==> config.mk <==
export PLATFORM = ihp-sg13g2
export DESIGN_NAME = if_id_fetch_queue
export DESIGN_NICKNAME = d
export VERILOG_FILES = /design/src/rtl/if_id_fetch_queue.sv
export SDC_FILE = /design/constraint.sdc
export NUM_CORES = 1
export LEC_CHECK = 0
export BUFFER_PORTS_ARGS = -buffer_cell sg13g2_buf_4
export CAP_MARGIN = 0
export CORE_ASPECT_RATIO = 0.6
export CORE_MARGIN = 24
export CORE_UTILIZATION = 50
export DETAILED_ROUTE_END_ITERATION = 8
export PLACE_DENSITY_LB_ADDON = 0.05
export SYNTH_ARGS = -nofsm -noshare
export SYNTH_HDL_FRONTEND = slang
export SYNTH_SLANG_ARGS = --single-unit
==> constraint.sdc <==
create_clock -name clk -period 1.3 [get_ports clk]
set_input_delay 0.26 -clock clk [delete_from_list [all_inputs] [get_ports clk]]
set_output_delay 0.26 -clock clk [all_outputs]
set_load 0.005 [all_outputs]
==> src/rtl/if_id_fetch_queue.sv <==
// IF -> ID decoupling buffer: small circular FIFO of {PC+4, instruction} pairs
// feeding a registered IF/ID output stage, with back-pressure, stall and flush.
module if_id_fetch_queue #(
    parameter int DEPTH = 4,
    parameter int PTR_W = $clog2(DEPTH)
) (
    input  logic             clk,
    input  logic             rst,
    input  logic             in_valid,
    input  logic [31:0]      in_pc,
    input  logic [31:0]      in_instruction,
    output logic             if_freeze,
    input  logic             flush,
    input  logic             hazard_freeze,
    output logic             out_valid,
    output logic [31:0]      out_pc,
    output logic [31:0]      out_instruction,
    output logic [PTR_W:0]   level
);

    typedef struct packed {
        logic [31:0] pc;
        logic [31:0] instr;
    } entry_t;

    localparam logic [PTR_W:0] FULL_CNT = (PTR_W+1)'(DEPTH);

    entry_t           mem [DEPTH];
    entry_t           rdEnt;
    logic [PTR_W-1:0] wrPtr, rdPtr;
    logic [PTR_W:0]   count;
    logic             accept, advance, wrEn;

    // Freeze comes from registered occupancy only, keeping IF's PC path short.
    assign if_freeze = (count == FULL_CNT);
    assign accept    = in_valid & ~if_freeze & ~flush;
    assign advance   = ~hazard_freeze;
    assign level     = count;
    assign rdEnt     = mem[rdPtr];

    // Bypass (empty queue, no stall) skips the storage entirely.
    assign wrEn = rst & accept & (hazard_freeze | (count != '0));

    always_ff @(posedge clk) begin
        if (wrEn)
            mem[wrPtr] <= entry_t'{pc: in_pc, instr: in_instruction};
    end

    always_ff @(posedge clk) begin
        if (!rst || flush) begin
            wrPtr           <= '0;
            rdPtr           <= '0;
            count           <= '0;
            out_valid       <= 1'b0;
            out_pc          <= '0;
            out_instruction <= '0;
        end else if (advance) begin
            if (count != '0) begin
                out_valid       <= 1'b1;
                out_pc          <= rdEnt.pc;
                out_instruction <= rdEnt.instr;
                rdPtr           <= rdPtr + PTR_W'(1);
                if (accept)
                    wrPtr <= wrPtr + PTR_W'(1);
                else
                    count <= count - (PTR_W+1)'(1);
            end else if (accept) begin
                out_valid       <= 1'b1;
                out_pc          <= in_pc;
                out_instruction <= in_instruction;
            end else begin
                out_valid       <= 1'b0;
                out_pc          <= '0;
                out_instruction <= '0;
            end
        end else if (accept) begin
            wrPtr <= wrPtr + PTR_W'(1);
            count <= count + (PTR_W+1)'(1);
        end
    end

endmodule

==> ihp-sg13g2_excerpts/config.mk <==
# Excerpt of ihp-sg13g2/config.mk
# A value set with ?= is a default, which the design's own settings replace.
export DONT_USE_CELLS += \
sg13g2_lgcp_1 \
sg13g2_sighold \
sg13g2_slgcp_1 \
sg13g2_dfrbp_2
export IO_PLACER_V ?= Metal2
export IO_PLACER_H ?= Metal3
export MIN_ROUTING_LAYER    ?= Metal2
export MAX_ROUTING_LAYER    ?= Metal5
==> ihp-sg13g2_excerpts/tech.lef <==
# Excerpt of ihp-sg13g2/lef/sg13g2_tech.lef
LAYER Metal1
  TYPE ROUTING ;
  DIRECTION HORIZONTAL ;
  PITCH 0.42 ;
  WIDTH 0.16 ;
END Metal1
LAYER Metal2
  TYPE ROUTING ;
  DIRECTION VERTICAL ;
  PITCH 0.48 ;
  WIDTH 0.20 ;
END Metal2
LAYER Metal3
  TYPE ROUTING ;
  DIRECTION HORIZONTAL ;
  PITCH 0.42 ;
  WIDTH 0.20 ;
END Metal3
LAYER Metal4
  TYPE ROUTING ;
  DIRECTION VERTICAL ;
  PITCH 0.48 ;
  WIDTH 0.20 ;
END Metal4
LAYER Metal5
  TYPE ROUTING ;
  DIRECTION HORIZONTAL ;
  PITCH 0.42 ;
  WIDTH 0.20 ;
END Metal5
# Excerpt of ihp-sg13g2/lef/sg13g2_stdcell.lef
SITE CoreSite
  CLASS CORE ;
  SIZE 0.48 BY 3.78 ;
END CoreSite
==> ihp-sg13g2_excerpts/setRC.tcl <==
# Excerpt of ihp-sg13g2/setRC.tcl
# Resistance in kohm and capacitance in pF, per um of wire. Final timing uses extracted values instead.
set_layer_rc -layer Metal2 -resistance 2.53519E-03 -capacitance 1.69121E-04
set_layer_rc -layer Metal3 -resistance 1.54329E-03 -capacitance 1.82832E-04
set_layer_rc -layer Metal4 -resistance 6.31424E-04 -capacitance 1.66454E-04
set_layer_rc -layer Metal5 -resistance 6.84051E-04 -capacitance 8.57431E-05
set_wire_rc -signal -resistance 2.07259E-03 -capacitance 1.73072E-04
set_wire_rc -clock -resistance 2.48603E-03 -capacitance 1.44812E-04
==> ihp-sg13g2_excerpts/cells.lib <==
/* An excerpt, not the whole library; the values are those that the flow read. Cells: for some kinds
   of gate, the type with the most total area after synthesis of the first run. Some cells of the
   worst setup path after layout of the first run are included. Delay tables are given for some arcs
   of that path, cut to the rows and columns near its slews and loads. Everything else is left out.
   */
/* ihp-sg13g2/lib/sg13g2_stdcell_typ_1p20V_25C.lib */
library (sg13g2_stdcell_typ_1p20V_25C) {
  delay_model : table_lookup;
  capacitive_load_unit (1,pf);
  leakage_power_unit : "1pW";
  time_unit : "1ns";
  voltage_unit : "1V";
  nom_temperature : 25;
  nom_voltage : 1.2;
  operating_conditions (sg13g2_stdcell_typ_1p20V_25C) {
    process : 1;
    temperature : 25;
    voltage : 1.2;
  }
  lu_table_template (TIMING_DELAY_7x7ds1) {
    variable_1 : input_net_transition;
    variable_2 : total_output_net_capacitance;
  }
  cell (sg13g2_a21oi_2) {
    area : 14.5152;
    pin (Y) {
      direction : "output";
      function : "!((A1*A2)+B1)";
      timing () {
        related_pin : "A1";
        timing_sense : negative_unate;
        timing_type : combinational;
        cell_rise (TIMING_DELAY_7x7ds1) {
          index_1 ("0.0186, 0.0966");
          index_2 ("0.001, 0.0468");
          values ( \
            "0.0426892, 0.17852", \
            "0.0672979, 0.210893" \
          );
        }
      }
    }
    pin (A1) {
      direction : "input";
      capacitance : 0.00581304;
    }
    pin (A2) {
      direction : "input";
      capacitance : 0.00608028;
    }
    pin (B1) {
      direction : "input";
      capacitance : 0.00564011;
    }
  }
  cell (sg13g2_and4_2) {
    area : 16.3296;
    pin (X) {
      direction : "output";
      function : "(A*B*C*D)";
      timing () {
        related_pin : "A";
        timing_sense : positive_unate;
        timing_type : combinational;
        cell_rise (TIMING_DELAY_7x7ds1) {
          index_1 ("0.0966, 0.174");
          index_2 ("0.001, 0.0468, 0.078");
          values ( \
            "0.174226, 0.273951, 0.321487", \
            "0.202519, 0.303009, 0.350588" \
          );
        }
      }
    }
    pin (A) {
      direction : "input";
      capacitance : 0.00237367;
    }
    pin (B) {
      direction : "input";
      capacitance : 0.00249258;
    }
    pin (C) {
      direction : "input";
      capacitance : 0.00249039;
    }
    pin (D) {
      direction : "input";
      capacitance : 0.0024971;
    }
  }
  cell (sg13g2_buf_16) {
    area : 45.36;
    cell_leakage_power : 1385.39;
    pin (X) {
      direction : "output";
      function : "A";
    }
    pin (A) {
      direction : "input";
      capacitance : 0.0170499;
    }
  }
  cell (sg13g2_buf_8) {
    area : 23.5872;
    pin (X) {
      direction : "output";
      function : "A";
      timing () {
        related_pin : "A";
        timing_sense : positive_unate;
        timing_type : combinational;
        cell_rise (TIMING_DELAY_7x7ds1) {
          index_1 ("0.0186, 0.0966, 0.174");
          index_2 ("0.001, 0.1872, 0.312");
          values ( \
            "0.0558704, 0.128711, 0.172578", \
            "0.0936785, 0.167695, 0.211413", \
            "0.118276, 0.194256, 0.23788" \
          );
        }
      }
    }
    pin (A) {
      direction : "input";
      capacitance : 0.00856578;
    }
  }
  cell (sg13g2_dfrbpq_1) {
    area : 48.9888;
    cell_leakage_power : 510.516;
    pin (Q) {
      direction : "output";
      function : "IQ";
    }
    pin (CLK) {
      direction : "input";
      capacitance : 0.00276968;
    }
    pin (D) {
      direction : "input";
      capacitance : 0.00141962;
    }
    pin (RESET_B) {
      direction : "input";
      capacitance : 0.00508666;
    }
    ff (IQ,IQN) {
      clear : "RESET_B'";
      clocked_on : "CLK";
      next_state : "D";
    }
  }
  cell (sg13g2_dfrbpq_2) {
    area : 50.8032;
    pin (Q) {
      direction : "output";
      function : "IQ";
      timing () {
        related_pin : "CLK";
        timing_sense : non_unate;
        timing_type : rising_edge;
        cell_fall (TIMING_DELAY_7x7ds1) {
          index_1 ("0.0186, 0.0966, 0.174");
          index_2 ("0.001, 0.0468, 0.078");
          values ( \
            "0.166796, 0.229169, 0.264228", \
            "0.204373, 0.266674, 0.301771", \
            "0.229688, 0.291984, 0.327085" \
          );
        }
      }
    }
    pin (CLK) {
      direction : "input";
      capacitance : 0.00277906;
    }
    pin (D) {
      direction : "input";
      capacitance : 0.00142328;
    }
    pin (RESET_B) {
      direction : "input";
      capacitance : 0.00513072;
    }
    ff (IQ,IQN) {
      clear : "RESET_B'";
      clocked_on : "CLK";
      next_state : "D";
    }
  }
  cell (sg13g2_mux2_1) {
    area : 18.144;
    cell_leakage_power : 246.339;
    pin (X) {
      direction : "output";
      function : "(!S*A0)+(S*A1)";
    }
    pin (A0) {
      direction : "input";
      capacitance : 0.00278055;
    }
    pin (A1) {
      direction : "input";
      capacitance : 0.00288461;
    }
    pin (S) {
      direction : "input";
      capacitance : 0.00505031;
    }
  }
  cell (sg13g2_nand2_1) {
    area : 7.2576;
    cell_leakage_power : 81.2456;
    pin (Y) {
      direction : "output";
      function : "!(A*B)";
    }
    pin (A) {
      direction : "input";
      capacitance : 0.00288593;
    }
    pin (B) {
      direction : "input";
      capacitance : 0.00297812;
    }
  }
  cell (sg13g2_nand2b_1) {
    area : 9.072;
    pin (Y) {
      direction : "output";
      function : "!(!A_N*B)";
      timing () {
        related_pin : "A_N";
        timing_sense : positive_unate;
        timing_type : combinational;
        cell_fall (TIMING_DELAY_7x7ds1) {
          index_1 ("0.0186, 0.0966");
          index_2 ("0.001, 0.0234, 0.039");
          values ( \
            "0.0626503, 0.158686, 0.222765", \
            "0.0948581, 0.191487, 0.25572" \
          );
        }
      }
    }
    pin (A_N) {
      direction : "input";
      capacitance : 0.00224218;
    }
    pin (B) {
      direction : "input";
      capacitance : 0.00302537;
    }
  }
}
== Word level (Yosys, flattened, before mapping) ==
Memories as Yosys holds them, arrays and structs flattened. A register that Yosys moved wholly into a read port is not among the register bits.
Cells that the tools add are included.

* Flip-flop bits (word level): 72
* Latch bits: 0
* RAM bits: 256
* Bits in read-only memories: 0
* Output and inout bits: 69
* Memories: 1

* Add/subtract/negate cells: 4
* Multiply operators: 0
* Divide/modulo/power cells: 0
* Magnitude comparators: 0
* Equal/unequal tests: 3
* Shift operators: 0
* Muxes and demuxes: 17
* Bitwise operators: 8
* Reductions and logical operators: 6

{| class="wikitable"
|+ Memories
! memory !! depth !! width !! read ports !! clocked after Yosys merged registers in !! wr ports !! RTL line !! source
|-
| mem || 4 || 64 || 1 || 1 || 1 || 28 || <nowiki>entry_t mem [DEPTH];</nowiki>
|}

{| class="wikitable"
|+ Operators by type and width
! kind !! number
|-
| $mux W32 || 4
|-
| $mux W3 || 4
|-
| $mux W2 || 5
|-
| $add A2 B1 Y2 const B || 2
|-
| $and A1 B1 Y1 || 4
|-
| $mux W1 || 4
|-
| $add A3 B1 Y3 const B || 1
|-
| $eq A3 B3 Y1 const B || 1
|-
| $not A1 Y1 || 3
|-
| $reduce_and A3 Y1 || 1
|-
| $reduce_bool A3 Y1 || 1
|-
| $sub A3 B1 Y3 const B || 1
|-
| $ne A2 B1 Y1 const B || 1
|-
| $ne A2 B2 Y1 const B || 1
|-
| $reduce_and A2 Y1 || 1
|-
| $reduce_bool A2 Y1 || 1
|-
| $logic_not A1 Y1 || 1
|-
| $logic_or A1 B1 Y1 || 1
|-
| $or A1 B1 Y1 || 1
|}

== Longest topological paths before layout ==
Gate-level depths: netlist of the first run.

* Word-level depth: 8
* Depth in mapped cells: 8

== Worst setup path before layout of the first run ==
No wires, ideal clock.

* Path type: input-to-reg
* From: input flush
* To: memory mem[0][10] (netlist name)
* Setup time: 0.122 ns
* Arrival time: 1.055 ns
* Required time: 1.178 ns
* Setup slack: 0.123 ns
* Stages on the path: 7
* Buffers on the path: 3
* Cells stage by stage: nand2b_1 > buf_4 > a21oi_2 > and4_1 > buf_8 > buf_8 > mux2_1

* Longest elaborated chain between the ends: 6

{| class="wikitable"
|+ Ends and longest elaborated chain
! what !! RTL line !! source
|-
| start, declared || 13 || <nowiki>input logic flush,</nowiki>
|-
| $not A1 Y1 || 36 || <nowiki>assign accept = in_valid & ~if_freeze & ~flush;</nowiki>
|-
| $and A1 B1 Y1 || 36 ||
|-
| $and A1 B1 Y1 (2 in a row) || 42 || <nowiki>assign wrEn = rst & accept & (hazard_freeze | (count != '0));</nowiki>
|-
| $mux W1 || 45 || <nowiki>if (wrEn)</nowiki>
|-
| $mux W1 (implied by the code) || 46 || <nowiki>mem[wrPtr] <= entry_t'{pc: in_pc, instr: in_instruction};</nowiki>
|-
| end, declared || 28 ||
|}

No other way between the ends.

== Worst setup path in the final report of the first run ==
* From: register count[2], in the netlist level[2]
* To: memory mem[0][22] (netlist name)

* Longest elaborated chain between the ends: 8
* Elaborated cells between the ends (all ways): 10
* Those cells by class: 1 x eq/ne; 2 x mux; 6 x bitwise; 1 x reduce/logical

{| class="wikitable"
|+ Ends and longest elaborated chain
! what !! RTL line !! source
|-
| start, declared || 31 || <nowiki>logic [PTR_W:0] count;</nowiki>
|-
| start signal, assigned || 66 || <nowiki>count <= count - (PTR_W+1)'(1);</nowiki>
|-
| start signal, assigned || 78 || <nowiki>count <= count + (PTR_W+1)'(1);</nowiki>
|-
| $eq A3 B3 Y1 || 35 || <nowiki>assign if_freeze = (count == FULL_CNT);</nowiki>
|-
| $not A1 Y1 || 36 ||
|-
| $and A1 B1 Y1 (2 in a row) || 36 ||
|-
| $and A1 B1 Y1 || 42 ||
|-
| $and A1 B1 Y1 (*) || 42 ||
|-
| $mux W1 (*) || 45 ||
|-
| $mux W1 (implied by the code) (*) || 46 ||
|}

Mark *: on every way between the ends. The rest lies on a longest branch, timed or not.

== Cells and area after synthesis of the first run, for the excerpt's cell types ==
{| class="wikitable"
|+ Instances and area
! cell !! number !! area (um2)
|-
| dfrbpq_1 || 330 || 16166.3
|-
| mux2_1 || 256 || 4644.9
|-
| nand2_1 || 127 || 921.7
|-
| buf_16 || 18 || 816.5
|-
| buf_8 || 10 || 235.9
|-
| nand2b_1 || 3 || 27.2
|-
| a21oi_2 || 1 || 14.5
|-
| types not in the excerpt (21) || 227 || 4092.7
|-
| all cells || 972 || 26919.7
|}

== Slew, load and delay along the final worst setup path of the first run ==
Extracted parasitics: loads include the wires, and delays are computed at the effective capacitance, not at the whole load.

* Path type: reg-to-reg
* Clock arrival at the launching flip-flop: 0.2730 ns

{| class="wikitable"
|+ Arc by arc
! cell !! arc !! edges !! input wire delay (ns) !! input slew (ns) !! fanout !! load capacitance (pF) !! arc delay (ns)
|-
| dfrbpq_2 || CLK to Q || rise to fall || 0.0000 || 0.0270 || 3 || 0.0198 || 0.1962
|-
| nand2b_1 || A_N to Y || fall to fall || 0.0004 || 0.0430 || 1 || 0.0099 || 0.1107
|-
| a21oi_2 || A1 to Y || fall to rise || 0.0001 || 0.0690 || 5 || 0.0306 || 0.1491
|-
| and4_2 || A to X || rise to rise || 0.0009 || 0.1510 || 3 || 0.0308 || 0.2592
|-
| buf_8 || A to X || rise to rise || 0.0003 || 0.0974 || 8 || 0.1014 || 0.1317
|-
| buf_8 || A to X || rise to rise || 0.0048 || 0.0647 || 8 || 0.0619 || 0.1015
|-
| mux2_1 || S to X || rise to fall || 0.0008 || 0.0441 || 1 || 0.0030 || 0.1554
|}

* Arrival time: 1.3844 ns
* Required time: 1.4494 ns
* Setup slack: 0.0650 ns

==> impl_summary.txt, run 1 <==
----------------------------------------------------
[Run status]
  Result of the run ... finished clean

[Routing]
  Sum of routed wire length over all layers ... between 40000 and 50000 µm
  Routed wirelength normalized by instance count ... just over 30 µm
  WL Metal2 ... 24500 µm
  Number of vias per cell ... between 5 and 6
  Number of iterations in the first detailed-routing pass ... 4
  Iteration-0 DRC Markers ... ~280
  Antenna Nets Post-Route ... 0
  Vias after detailed routing ... about 9000
  Residual DRC count ... 0
  Detail Route Metal4 WL ... just under 60 µm
  Amount of wire on Metal3 after detailed routing ... ~24000 µm

[Setup path]
  Critical path arrival ... roughly 1400 ps
  Source of the worst register-to-register timing path ... level[2]
  Critical Path Slowest Stage Cell ... sg13g2_and4_2
  Endpoint class of the critical path ... flip-flop
  Cell mode on critical path ... sg13g2_buf_8
  Cells along the critical path ... nand2b_1 > a21oi_2 > and4_2 > buf_8 > buf_8 > mux2_1
  Required time of the critical path ... 1450 ps
  Critical path class ... reg2reg
  Setup crit start ... level[2]
  Sort of element at the start of the critical path ... flip-flop
  Longest individual stage delay on the worst path ... ~260 ps
  Crit-path max FO ... 8

[Place]
  Area post-placement ... between 0.03 and 0.04 mm²
  Final GP Congestion ... 0.506
  Placement-stage worst setup slack ... -239 ps
  HPWL after detailed placement ... roughly 37000 µm
  Count of port buffers added during placement ... between 100 and 150

[Run]
  MaxCap Viol Count ... 0

[Logic synthesis]
  Total of flip-flops plus latches after synthesis ... 330
  Number of synthesis warnings ... 1
  Ranking of synthesized cells by area ... sg13g2_dfrbpq_1 (60%), sg13g2_mux2_1 (17%), sg13g2_mux4_1 (9.1%)
  Seq/Total Area, Yosys ... between 60 and 70%
  Top cell type's share of synthesized area ... 60.1%
  Syn Inst Count ... around 1000
  Number of distinct library cells after synthesis ... 28
  Top cell type by total area after synthesis ... sg13g2_dfrbpq_1
  Post-Syn Area ... 0.0269 mm²
  Syn_area_per_cell ... about 28 µm²

[Timing]
  Min Tclk post-route ... 1240 ps
  Final setup skew ... about 7.5 ps
  Setup ws final ... about 65 ps
  Setup repair after global routing missed its margin ... yes
  Count of final max-slew check failures ... 0
  Number of max-fanout violations in the final report ... 0
  Final hold viol count ... 0
  Max_slew headroom ... about 90%
  Worst-margin pin slew ... 262 ps
  Final period util ... a little over nine tenths
  Final setup violating endpoints ... 0
  Achievable frequency ... 0.810 GHz
  Setup TNS ... 0 ps

[Finish]
  Most common cell after layout, fill and taps aside ... sg13g2_tiehi
  Final-stage net count ... around 1600
  Number of inserted diodes ... 0
  Final design area excluding fillers ... ~0.035 mm²
  Share of cells above drive strength 1 ... 19.6%
  Filler cells ... between 2000 and 2500
  Most frequent cells in the layout ... sg13g2_tiehi (330), sg13g2_dfrbpq_1 (328), sg13g2_mux2_1 (256)
  Post-synthesis to final-layout area growth ... 29.2%
  Final core utilization ... between 60% and 70%

[Power]
  Total power consumption of the routed design ... 0.0259 W
  Share of total power in sequential cells ... 57.5%
  Switching fraction of total power ... between 10 and 15%
  Net switching power ... around 0.0039 W
  VDD IR-drop max ... between 15 and 20 mV
  Logic gate share of total power ... around 5.3%
  Cell Int Power ... ~0.022 W
  Total leakage power ... 1380 nW
  Power per cell area ... about 740 mW/mm²
  Clock share of power ... 37.2%

[GRT]
  Global router's overall resource usage ... under 10%
  Grt total ovfl ... 0
  Global-route wire length before repair ... 73600 µm
  Antenna violations before repair ... 0
  Largest net degree at the start of global routing ... 9
  Vias in the first global route ... ~10000

[Floorplan]
  Ports placed on the boundary ... roughly 140
  Die H ... 228 µm
  Number of placement rows ... 46
  Die W ... around 350 µm
  Tap Count ... 0
  Die footprint ... ~0.079 mm²
  Effective utilization at floorplan ... between 50% and 60%
  Placeable core region ... between 0.05 and 0.06 mm²

[Clocking]
  Buffer type at the clock tree root ... sg13g2_buf_16
  H-tree levels ... 3
  Insertion delay to the later sink of the worst-skew pair ... roughly 270 ps
  Clock-pin slew on the worst setup and hold paths ... 30 ps
  Clock buffer count from CTS ... 51
  Clock Sink Count ... 330
  CTS max path bufs ... 3
  CTS tree ... done

[Min path]
  Type of the worst min-delay path ... in2reg
  Startpoint of the worst hold path ... in_pc[12]

----------------------------------------------------
Yosys cell counts:
cell type and n:
sg13g2_nor4_1 2, sg13g2_buf_8 10, sg13g2_mux4_1 64, sg13g2_a21o_1 2
sg13g2_nand2_1 127, sg13g2_a21oi_2 1, sg13g2_nand2b_1 3, sg13g2_inv_1 6
sg13g2_a21oi_1 7, sg13g2_mux2_1 256, sg13g2_nor2_1 11, sg13g2_o21ai_1 3
sg13g2_and4_1 2, sg13g2_nand4_1 3, sg13g2_buf_16 18, sg13g2_or2_1 2
sg13g2_a22oi_1 63, sg13g2_nor2b_1 1, sg13g2_xnor2_1 4, sg13g2_buf_2 15
sg13g2_a221oi_1 3, sg13g2_and2_1 2, sg13g2_buf_1 16, sg13g2_nor3_1 7
sg13g2_buf_4 12, sg13g2_or4_1 1, sg13g2_tiehi 1, sg13g2_dfrbpq_1 330
logic make-up (layout without fill, tap and decap cells):
family	count (synthesis)	after routing	synth area share, %
compound gates	79	79	3.19
xor+xnor	4	4	0.216
buf+inv	77	361	5.61
flops	330	330	60.1
mux	320	320	26.3
other cells	1	330	0.0270
simple gates	161	161	4.59
layer usage:
| layer | vias to the layer above | part of all wire, % | track usage (%) |
|---|---|---|---|
| Metal1 | 4802 | - | - |
| Metal2 | 4065 | 51 | 17.5 |
| Metal3 | 15 | 49 | 14.6 |
| Metal4 | 0 | 0.12 | 0 |
| Metal5 | - | 0 | 0 |
power by group through the flow:
stage / Clock (W) / Combinational (W) / Sequential, W
4_1_cts: 0.00969 / 0.00138 / 0.0149
6_report: 0.00961 / 0.00138 / 0.0149
2_1_floorplan: 0 / 0.000947 / 0.0149
3_5_place_dp: 0 / 0.00136 / 0.0150
3_3_place_gp: 0 / 0.00135 / 0.0150
5_1_grt: 0.0101 / 0.00150 / 0.0149
worst max-delay path, delay by kind of cell, from the launching register on:
kind / cells / cell delay, ps
AO/OA/AOI/OAI: 1 / 150
AND/OR/NAND/NOR: 2 / 370
buffers and inverters: 2 / 230
flip-flops: 1 / 200
multiplexers: 1 / 160
sequential cells by signal, indices dropped and copies added, names as in the netlist, named ones only:
name and count:
mem 256, out_valid 1, rdPtr 2, wrPtr 2
level 3, out_instruction 32, out_pc 32
final cells by class:
| class | instances | area (µm²) | area share, % |
|---|---|---|---|
| Inverter | 6 | 32.7 | 0.0939 |
| Sequential cell | 330 | 16200 | 46.5 |
| Clock buffer | 58 | 2630 | 7.56 |
| Tie cell | 330 | 2400 | 6.88 |
| Timing Repair Buffer | 297 | 4300 | 12.3 |
| Multi-Input combinational cell | 564 | 9270 | 26.6 |
stage by stage:
stage          cells  hold WS (ps)
2_1_floorplan   1301           293
3_3_place_gp    1518           306
3_5_place_dp    1519           309
4_1_cts         1581           120
5_1_grt         1585           122
6_report        1585           163
repair_timing:
item / CTS / global route
gates resized for setup: 2 / 33
pin swaps: 3 / 5
hold buffers: 0 / 0
setup buffers: 4 / 4
cloned: 0 / 0
setup endpoints to repair: 193 / 257
final timing paths:
kind | end | slack, ps | cells after the start
max | mem[0][22] | 60 | 6
min | out_pc[12] | 160 | 3
max reg2reg | mem[0][22] | 60 | 6
min reg2reg | mem[1][14] | 310 | 1
Note: power is estimated with default switching activity, not from simulation.
==> run 2: changes to the inputs <==
- CORE_UTILIZATION: 50 -> 59
==> run 2 against run 1 <==
  * Setup slack improved by 2.6 ps
  * Largest power group unchanged
  * Global-route usage is 0.81 points higher
  * Non-clock buffer count fell by 10
  * Highest routed layer unchanged
  * First-iteration DRC count up 0.36%
==> impl_summary.txt, run 2 (same netlist as run 1, synthesis figures left out) <==
----------------------------------------------------
[Timing]
  Final setup skew ... 8.04 ps (+0.524 ps)
  Achievable frequency ... 0.811 GHz (+0.21%)
  Worst hold slack after final layout ... 113 ps (-49.9 ps)
  Worst-margin pin slew ... 224 ps (-38.1 ps)
  Min Tclk post-route ... 1230 ps (-2.64 ps)
  Final hold viol count ... 0 (unchanged)
  Count of final max-slew check failures ... 0 (unchanged)
  Final period util ... 94.8% (-0.20 points)
  Max_slew headroom ... 91.1% (+1.5 points)
  Final setup violating endpoints ... 0 (unchanged)
  Number of max-fanout violations in the final report ... 0 (unchanged)

[Setup path]
  Crit-path max FO ... 8 (unchanged)
  Endpoint class of the critical path ... flip-flop
  Source of the worst register-to-register timing path ... level[0]
  Required time of the critical path ... 1500 ps (+50 ps)
  Depth of the worst register-to-register path ... 7 (+1)
  Critical path arrival ... 1430 ps (+50 ps)
  Cells along the critical path ... nor2_2 > a21oi_2 > nand4_1 > buf_2 > buf_4 > buf_1 > mux2_1
  Worst reg2reg path endpoint ... mem[2][35]
  Critical path class ... reg2reg
  Longest individual stage delay on the worst path ... 190 ps (-70 ps)
  FF-to-FF setup slack ... 70 ps (about the same)
  Critical Path Slowest Stage Cell ... sg13g2_dfrbpq_1
  Sort of element at the start of the critical path ... flip-flop

[Place]
  HPWL after detailed placement ... 35400 µm (-3.9%)
  Final GP Congestion ... 0.488 (-3.6%)
  Post-placement cell count ... 1512 (-0.46%)
  Count of port buffers added during placement ... 137 (unchanged)

[Routing]
  Residual DRC count ... 0 (unchanged)
  Routed wirelength normalized by instance count ... 29.6 µm (-3.2%)
  Iteration-0 DRC Markers ... 282 (+0.36%)
  Vias after detailed routing ... 8927 (+0.51%)
  Number of iterations in the first detailed-routing pass ... 4 (unchanged)
  Antenna Nets Post-Route ... 0 (unchanged)
  Sum of routed wire length over all layers ... 46600 µm (-3.8%)
  Number of vias per cell ... 5.67 (+1.1%)

[Finish]
  Most frequent cells in the layout ... sg13g2_dfrbpq_1 (330), sg13g2_tiehi (330), sg13g2_mux2_1 (256)
  Flip-flop count of the largest register after layout ... 256 (unchanged)
  Register with the most flip-flops ... mem
  Share of cells above drive strength 1 ... 18.9% (-0.70 points)
  Number of inserted diodes ... 0 (unchanged)
  Post-synthesis to final-layout area growth ... 27.4%
  Final-stage net count ... 1639 (-0.61%)
  Number of standard cells in the final layout excluding fillers ... 1575 (-0.63%)
  Registers with the most flip-flops ... mem x256, out_instruction x32, out_pc x32

[Clocking]
  Hold-fix buffers at CTS ... 0 (unchanged)
  Buffer type at the clock tree root ... sg13g2_buf_8
  Clock buffer count from CTS ... 51 (unchanged)
  CTS tree ... done
  Insertion delay to the later sink of the worst-skew pair ... 320 ps (+50 ps)
  CTS max path bufs ... 3 (unchanged)
  Clock Sink Count ... 330 (unchanged)
  Clock-pin slew on the worst setup and hold paths ... 30 ps (about the same)
  H-tree levels ... 3 (unchanged)

[Power]
  VDD IR-drop max ... 41.7 mV (+160%)
  Power per cell area ... 733 mW/mm² (-1.3%)
  Total leakage power ... 948 nW (-31%)

[GRT]
  Grt total ovfl ... 0 (unchanged)
  Antenna violations before repair ... 0 (unchanged)
  Global-route wire length before repair ... 71800 µm (-2.4%)
  Global router's overall resource usage ... 8.77% (+0.81 points)
  Largest net degree at the start of global routing ... 9 (unchanged)
  Vias in the first global route ... 10030 (+0.33%)

[Floorplan]
  Die footprint ... 0.0691 mm² (-13%)
  Ports placed on the boundary ... 138 (unchanged)
  Die W ... 324 µm (-6.8%)
  Number of placement rows ... 43 (-6.5%)
  Die H ... 213 µm (-6.3%)
  Tap Count ... 0 (unchanged)
  Placeable core region ... 0.0448 mm² (-14%)
  Effective utilization at floorplan ... 60.1% (+8.4 points)

[Run]
  MaxCap Viol Count ... 0 (unchanged)

[Min path]
  Type of the worst min-delay path ... in2reg
  Startpoint of the worst hold path ... in_pc[16]
  Capture endpoint of the worst hold path ... out_pc[16]
  Hold path depth ... 3 (unchanged)

[Run status]
  Result of the run ... finished clean

----------------------------------------------------
run 2: how the worst max path moves through the flow:
stage,from,end,slack [ps],depth (start not counted)
after floorplan,flush,mem[0][10],120,7
after global placement,flush,mem[3][27],-140,7
after detailed placement,flush,out_pc[14],-270,9
after CTS,level[1],out_pc[23],20,8
after global routing,level[0],out_instruction[3],-7,8
final,level[0],mem[2][35],70,7
run 2: metrics by stage:
stage	worst slack (ps)	utilization, %	total power [W]	setup TNS [ps]	cell area [µm²]
4_1_cts	23.8	76.5	0.0252	0	34300
6_report	67.6	76.6	0.0252	0	34300
2_1_floorplan	123	-	0.0158	0	29300
5_1_grt	-7.29	76.6	0.0257	-7.29	34300
3_5_place_dp	-274	71.0	0.0163	-18100	31800
3_3_place_gp	-138	70.9	0.0163	-9780	31800
run 2: what timing repair did:
action	CTS	global route
gates resized for setup	3	5
setup buffers	2	3
endpoints found under the setup margin	27	56
pin swaps	1	1
run 2: cell type report:
cell class	instances	area (µm²)
clock buffer	58	2430
fill	1658	10500
inverter	6	32.7
multi-input combinational	564	9260
sequential	330	16200
tie	330	2400
timing repair buffer	287	4020
run 2: critical path, delay by kind of cell (launching register included):
| kind | cells | cell delay (ps) |
|---|---|---|
| AO/OA/AOI/OAI | 1 | 130 |
| AND/OR/NAND/NOR | 2 | 200 |
| buffers and inverters | 3 | 400 |
| flip-flops | 1 | 190 |
| multiplexers | 1 | 190 |
run 2: report_power, final:
group	internal [W]	switching, W	total (W)
Clock	0.00595	0.00295	0.00890
Sequential	0.0146	0.000241	0.0149
Combinational	0.000870	0.000511	0.00138
Total	0.0214	0.00371	0.0252
run 2: routing by layer:
metal	vias up	global-route usage (%)	part of all wire (%)	wire, µm
Metal5	-	0	0	0
Metal4	0	0	0.33	152
Metal3	50	15.4	47	22000
Metal2	4120	20.2	52	24400
Metal1	4757	-	-	-
==> run 3: changes to the inputs <==
==> constraint.sdc (replaced) <==
create_clock -name clk -period 1.3 [get_ports clk]
set_input_delay 0.39 -clock clk [delete_from_list [all_inputs] [get_ports clk]]
set_output_delay 0.39 -clock clk [all_outputs]
set_load 0.005 [all_outputs]
==> run 3 against run 2 <==
  * Clock skew down 0.98 ps
  * Core utilization up 1.4 points
  * Register-to-register slack worse by 40 ps
  * Via count up 0.36%
  * Cell count up 0.57%
  * Clock power about the same
  * Clock-buffer cell count unchanged
  * Fmax down 3.3%
  * Combinational power up 3%
  * Critical path type unchanged
==> impl_summary.txt, run 3 (same netlist as run 1, synthesis figures left out) <==
----------------------------------------------------
[Finish]
  Most common cell after layout, fill and taps aside ... sg13g2_tiehi
  Post-synthesis to final-layout area growth ... 29.8%
  Share of cells above drive strength 1 ... 19.8% (+0.90 points)
  Final-stage net count ... 1648 (+0.55%)
  Registers with the most flip-flops ... mem x256, out_instruction x32, out_pc x32
  Number of inserted diodes ... 0 (unchanged)
  Filler cells ... 1620 (-2.3%)
  Register with the most flip-flops ... mem
  Flip-flop count of the largest register after layout ... 256 (unchanged)
  Most frequent cells in the layout ... sg13g2_tiehi (330), sg13g2_dfrbpq_1 (328), sg13g2_mux2_1 (256)
  Final core utilization ... 78.0% (+1.4 points)

[Clocking]
  Hold-fix buffers at CTS ... 0 (unchanged)
  Buffer type at the clock tree root ... sg13g2_buf_8
  Clock Sink Count ... 330 (unchanged)
  Insertion delay to the later sink of the worst-skew pair ... 320 ps (about the same)
  Clock-pin slew on the worst setup and hold paths ... 30 ps (about the same)
  CTS tree ... done
  CTS max path bufs ... 3 (unchanged)
  H-tree levels ... 3 (unchanged)
  Clock buffer count from CTS ... 51 (unchanged)

[Setup path]
  Endpoint class of the critical path ... flip-flop
  Critical path arrival ... 1480 ps (+50 ps)
  Sort of element at the start of the critical path ... flip-flop
  Required time of the critical path ... 1500 ps (about the same)
  Depth of the worst register-to-register path ... 7 (unchanged)
  FF-to-FF setup slack ... 30 ps (-40 ps)
  Critical path class ... reg2reg
  Worst reg2reg path endpoint ... mem[0][7]
  Crit-path max FO ... 8 (unchanged)
  Source of the worst register-to-register timing path ... level[1]

[Floorplan]
  Number of placement rows ... 43 (unchanged)
  Die W ... 324 µm (unchanged)
  Die footprint ... 0.0691 mm² (unchanged)
  Effective utilization at floorplan ... 60.1% (unchanged)
  Placeable core region ... 0.0448 mm² (unchanged)
  Die H ... 213 µm (unchanged)
  Tap Count ... 0 (unchanged)
  Ports placed on the boundary ... 138 (unchanged)

[Timing]
  Final period util ... 98.0% (+3.2 points)
  Setup repair after global routing missed its margin ... yes
  Setup ws final ... 26.1 ps (-41.6 ps)
  Setup TNS ... 0 ps (unchanged)
  Count of final max-slew check failures ... 0 (unchanged)
  Worst-margin pin slew ... 301 ps (+77.2 ps)
  Achievable frequency ... 0.785 GHz (-3.3%)
  Final setup skew ... 7.06 ps (-0.979 ps)
  Max_slew headroom ... 88.0% (-3.1 points)
  Number of max-fanout violations in the final report ... 0 (unchanged)
  Final hold viol count ... 0 (unchanged)
  Min Tclk post-route ... 1270 ps (+41.6 ps)
  Final setup violating endpoints ... 0 (unchanged)

[Power]
  VDD IR-drop max ... 16.0 mV (-62%)
  Power per cell area ... 721 mW/mm² (-1.7%)
  Total power consumption of the routed design ... 0.0252 W (+0.17%)
  Total leakage power ... 931 nW (-1.9%)

[Routing]
  Number of vias per cell ... 5.66 (-0.21%)
  Iteration-0 DRC Markers ... 307 (+8.9%)
  Vias after detailed routing ... 8959 (+0.36%)
  Sum of routed wire length over all layers ... 47800 µm (+2.6%)
  Number of iterations in the first detailed-routing pass ... 4 (unchanged)
  Routed wirelength normalized by instance count ... 30.2 µm (+2.1%)
  Antenna Nets Post-Route ... 0 (unchanged)
  Residual DRC count ... 0 (unchanged)

[Min path]
  Hold path depth ... 3 (unchanged)
  Capture endpoint of the worst hold path ... out_instruction[20]
  Type of the worst min-delay path ... in2reg
  Startpoint of the worst hold path ... in_instruction[20]

[Place]
  HPWL after detailed placement ... 35600 µm (+0.45%)
  Placement-stage worst setup slack ... -250 ps (+24.3 ps)
  Final GP Congestion ... 0.497 (+1.7%)
  Count of port buffers added during placement ... 137 (unchanged)

[GRT]
  Global-route wire length before repair ... 72400 µm (+0.82%)
  Antenna violations before repair ... 0 (unchanged)
  Global router's overall resource usage ... 8.92% (+0.15 points)
  Largest net degree at the start of global routing ... 9 (unchanged)
  Vias in the first global route ... 9890 (-1.4%)
  Grt total ovfl ... 0 (unchanged)

[Run status]
  Result of the run ... finished clean

[Run]
  MaxCap Viol Count ... 0 (unchanged)

----------------------------------------------------
==> run 3: worst max-delay path, stage by stage (launching register included) <==
cell	delay, ps
sg13g2_dfrbpq_2	190
sg13g2_nor2_2	40
sg13g2_buf_4	80
sg13g2_a21oi_2	160
sg13g2_and4_2	300
sg13g2_buf_2	130
sg13g2_buf_8	90
sg13g2_mux2_1	160
==> run 3: worst max-delay path by stage <==
stage	startpoint	endpoint	slack [ps]
after floorplan	flush	mem[3][10]	1
after global placement	flush	mem[0][24]	-220
after detailed placement	flush	mem[0][32]	-250
after CTS	level[2]	if_freeze	-50
after global routing	level[1]	mem[0][57]	-30
final	level[1]	mem[0][7]	30
==> run 3: timing repair <==
action,CTS,global route
hold endpoints to repair,0,0
gates resized for setup,10,34
pin swaps,0,11
setup buffers,2,14
gates cloned,0,0
setup endpoints to repair,12,178
==> run 3: area by class of cell <==
class / count / area [µm²] / area share, %
Inverter: 6 / 32.7 / 0.0935
Multi-Input combinational cell: 564 / 9260 / 26.5
Tie cell: 330 / 2400 / 6.85
Sequential cell: 330 / 16200 / 46.3
Clock buffer: 58 / 2430 / 6.97
Timing Repair Buffer: 296 / 4650 / 13.3
==> run 3: report_power, final <==
part,switching [W],total (W),internal [W]
combinational,0.000529,0.00142,0.000887
clock,0.00296,0.00891,0.00595
sequential,0.000239,0.0149,0.0146
==> run 3: routing by layer <==
layer / wire (µm) / track usage, % / share of wire [%]
Metal2: 25500 / 21.0 / 53
Metal3: 21900 / 15.2 / 46
Metal4: 390 / 0.0248 / 0.82
Metal5: 14 / 0 / 0.029
==> run 3: metrics by stage <==
stage               cell area (µm²)  hold WS [ps]  instances
floorplan                     29300           293       1301
global placement              31900           300       1510
detailed placement            31900           305       1510
CTS                           34400           208       1570
global route                  34900           193       1584
finish                        34900           236       1584
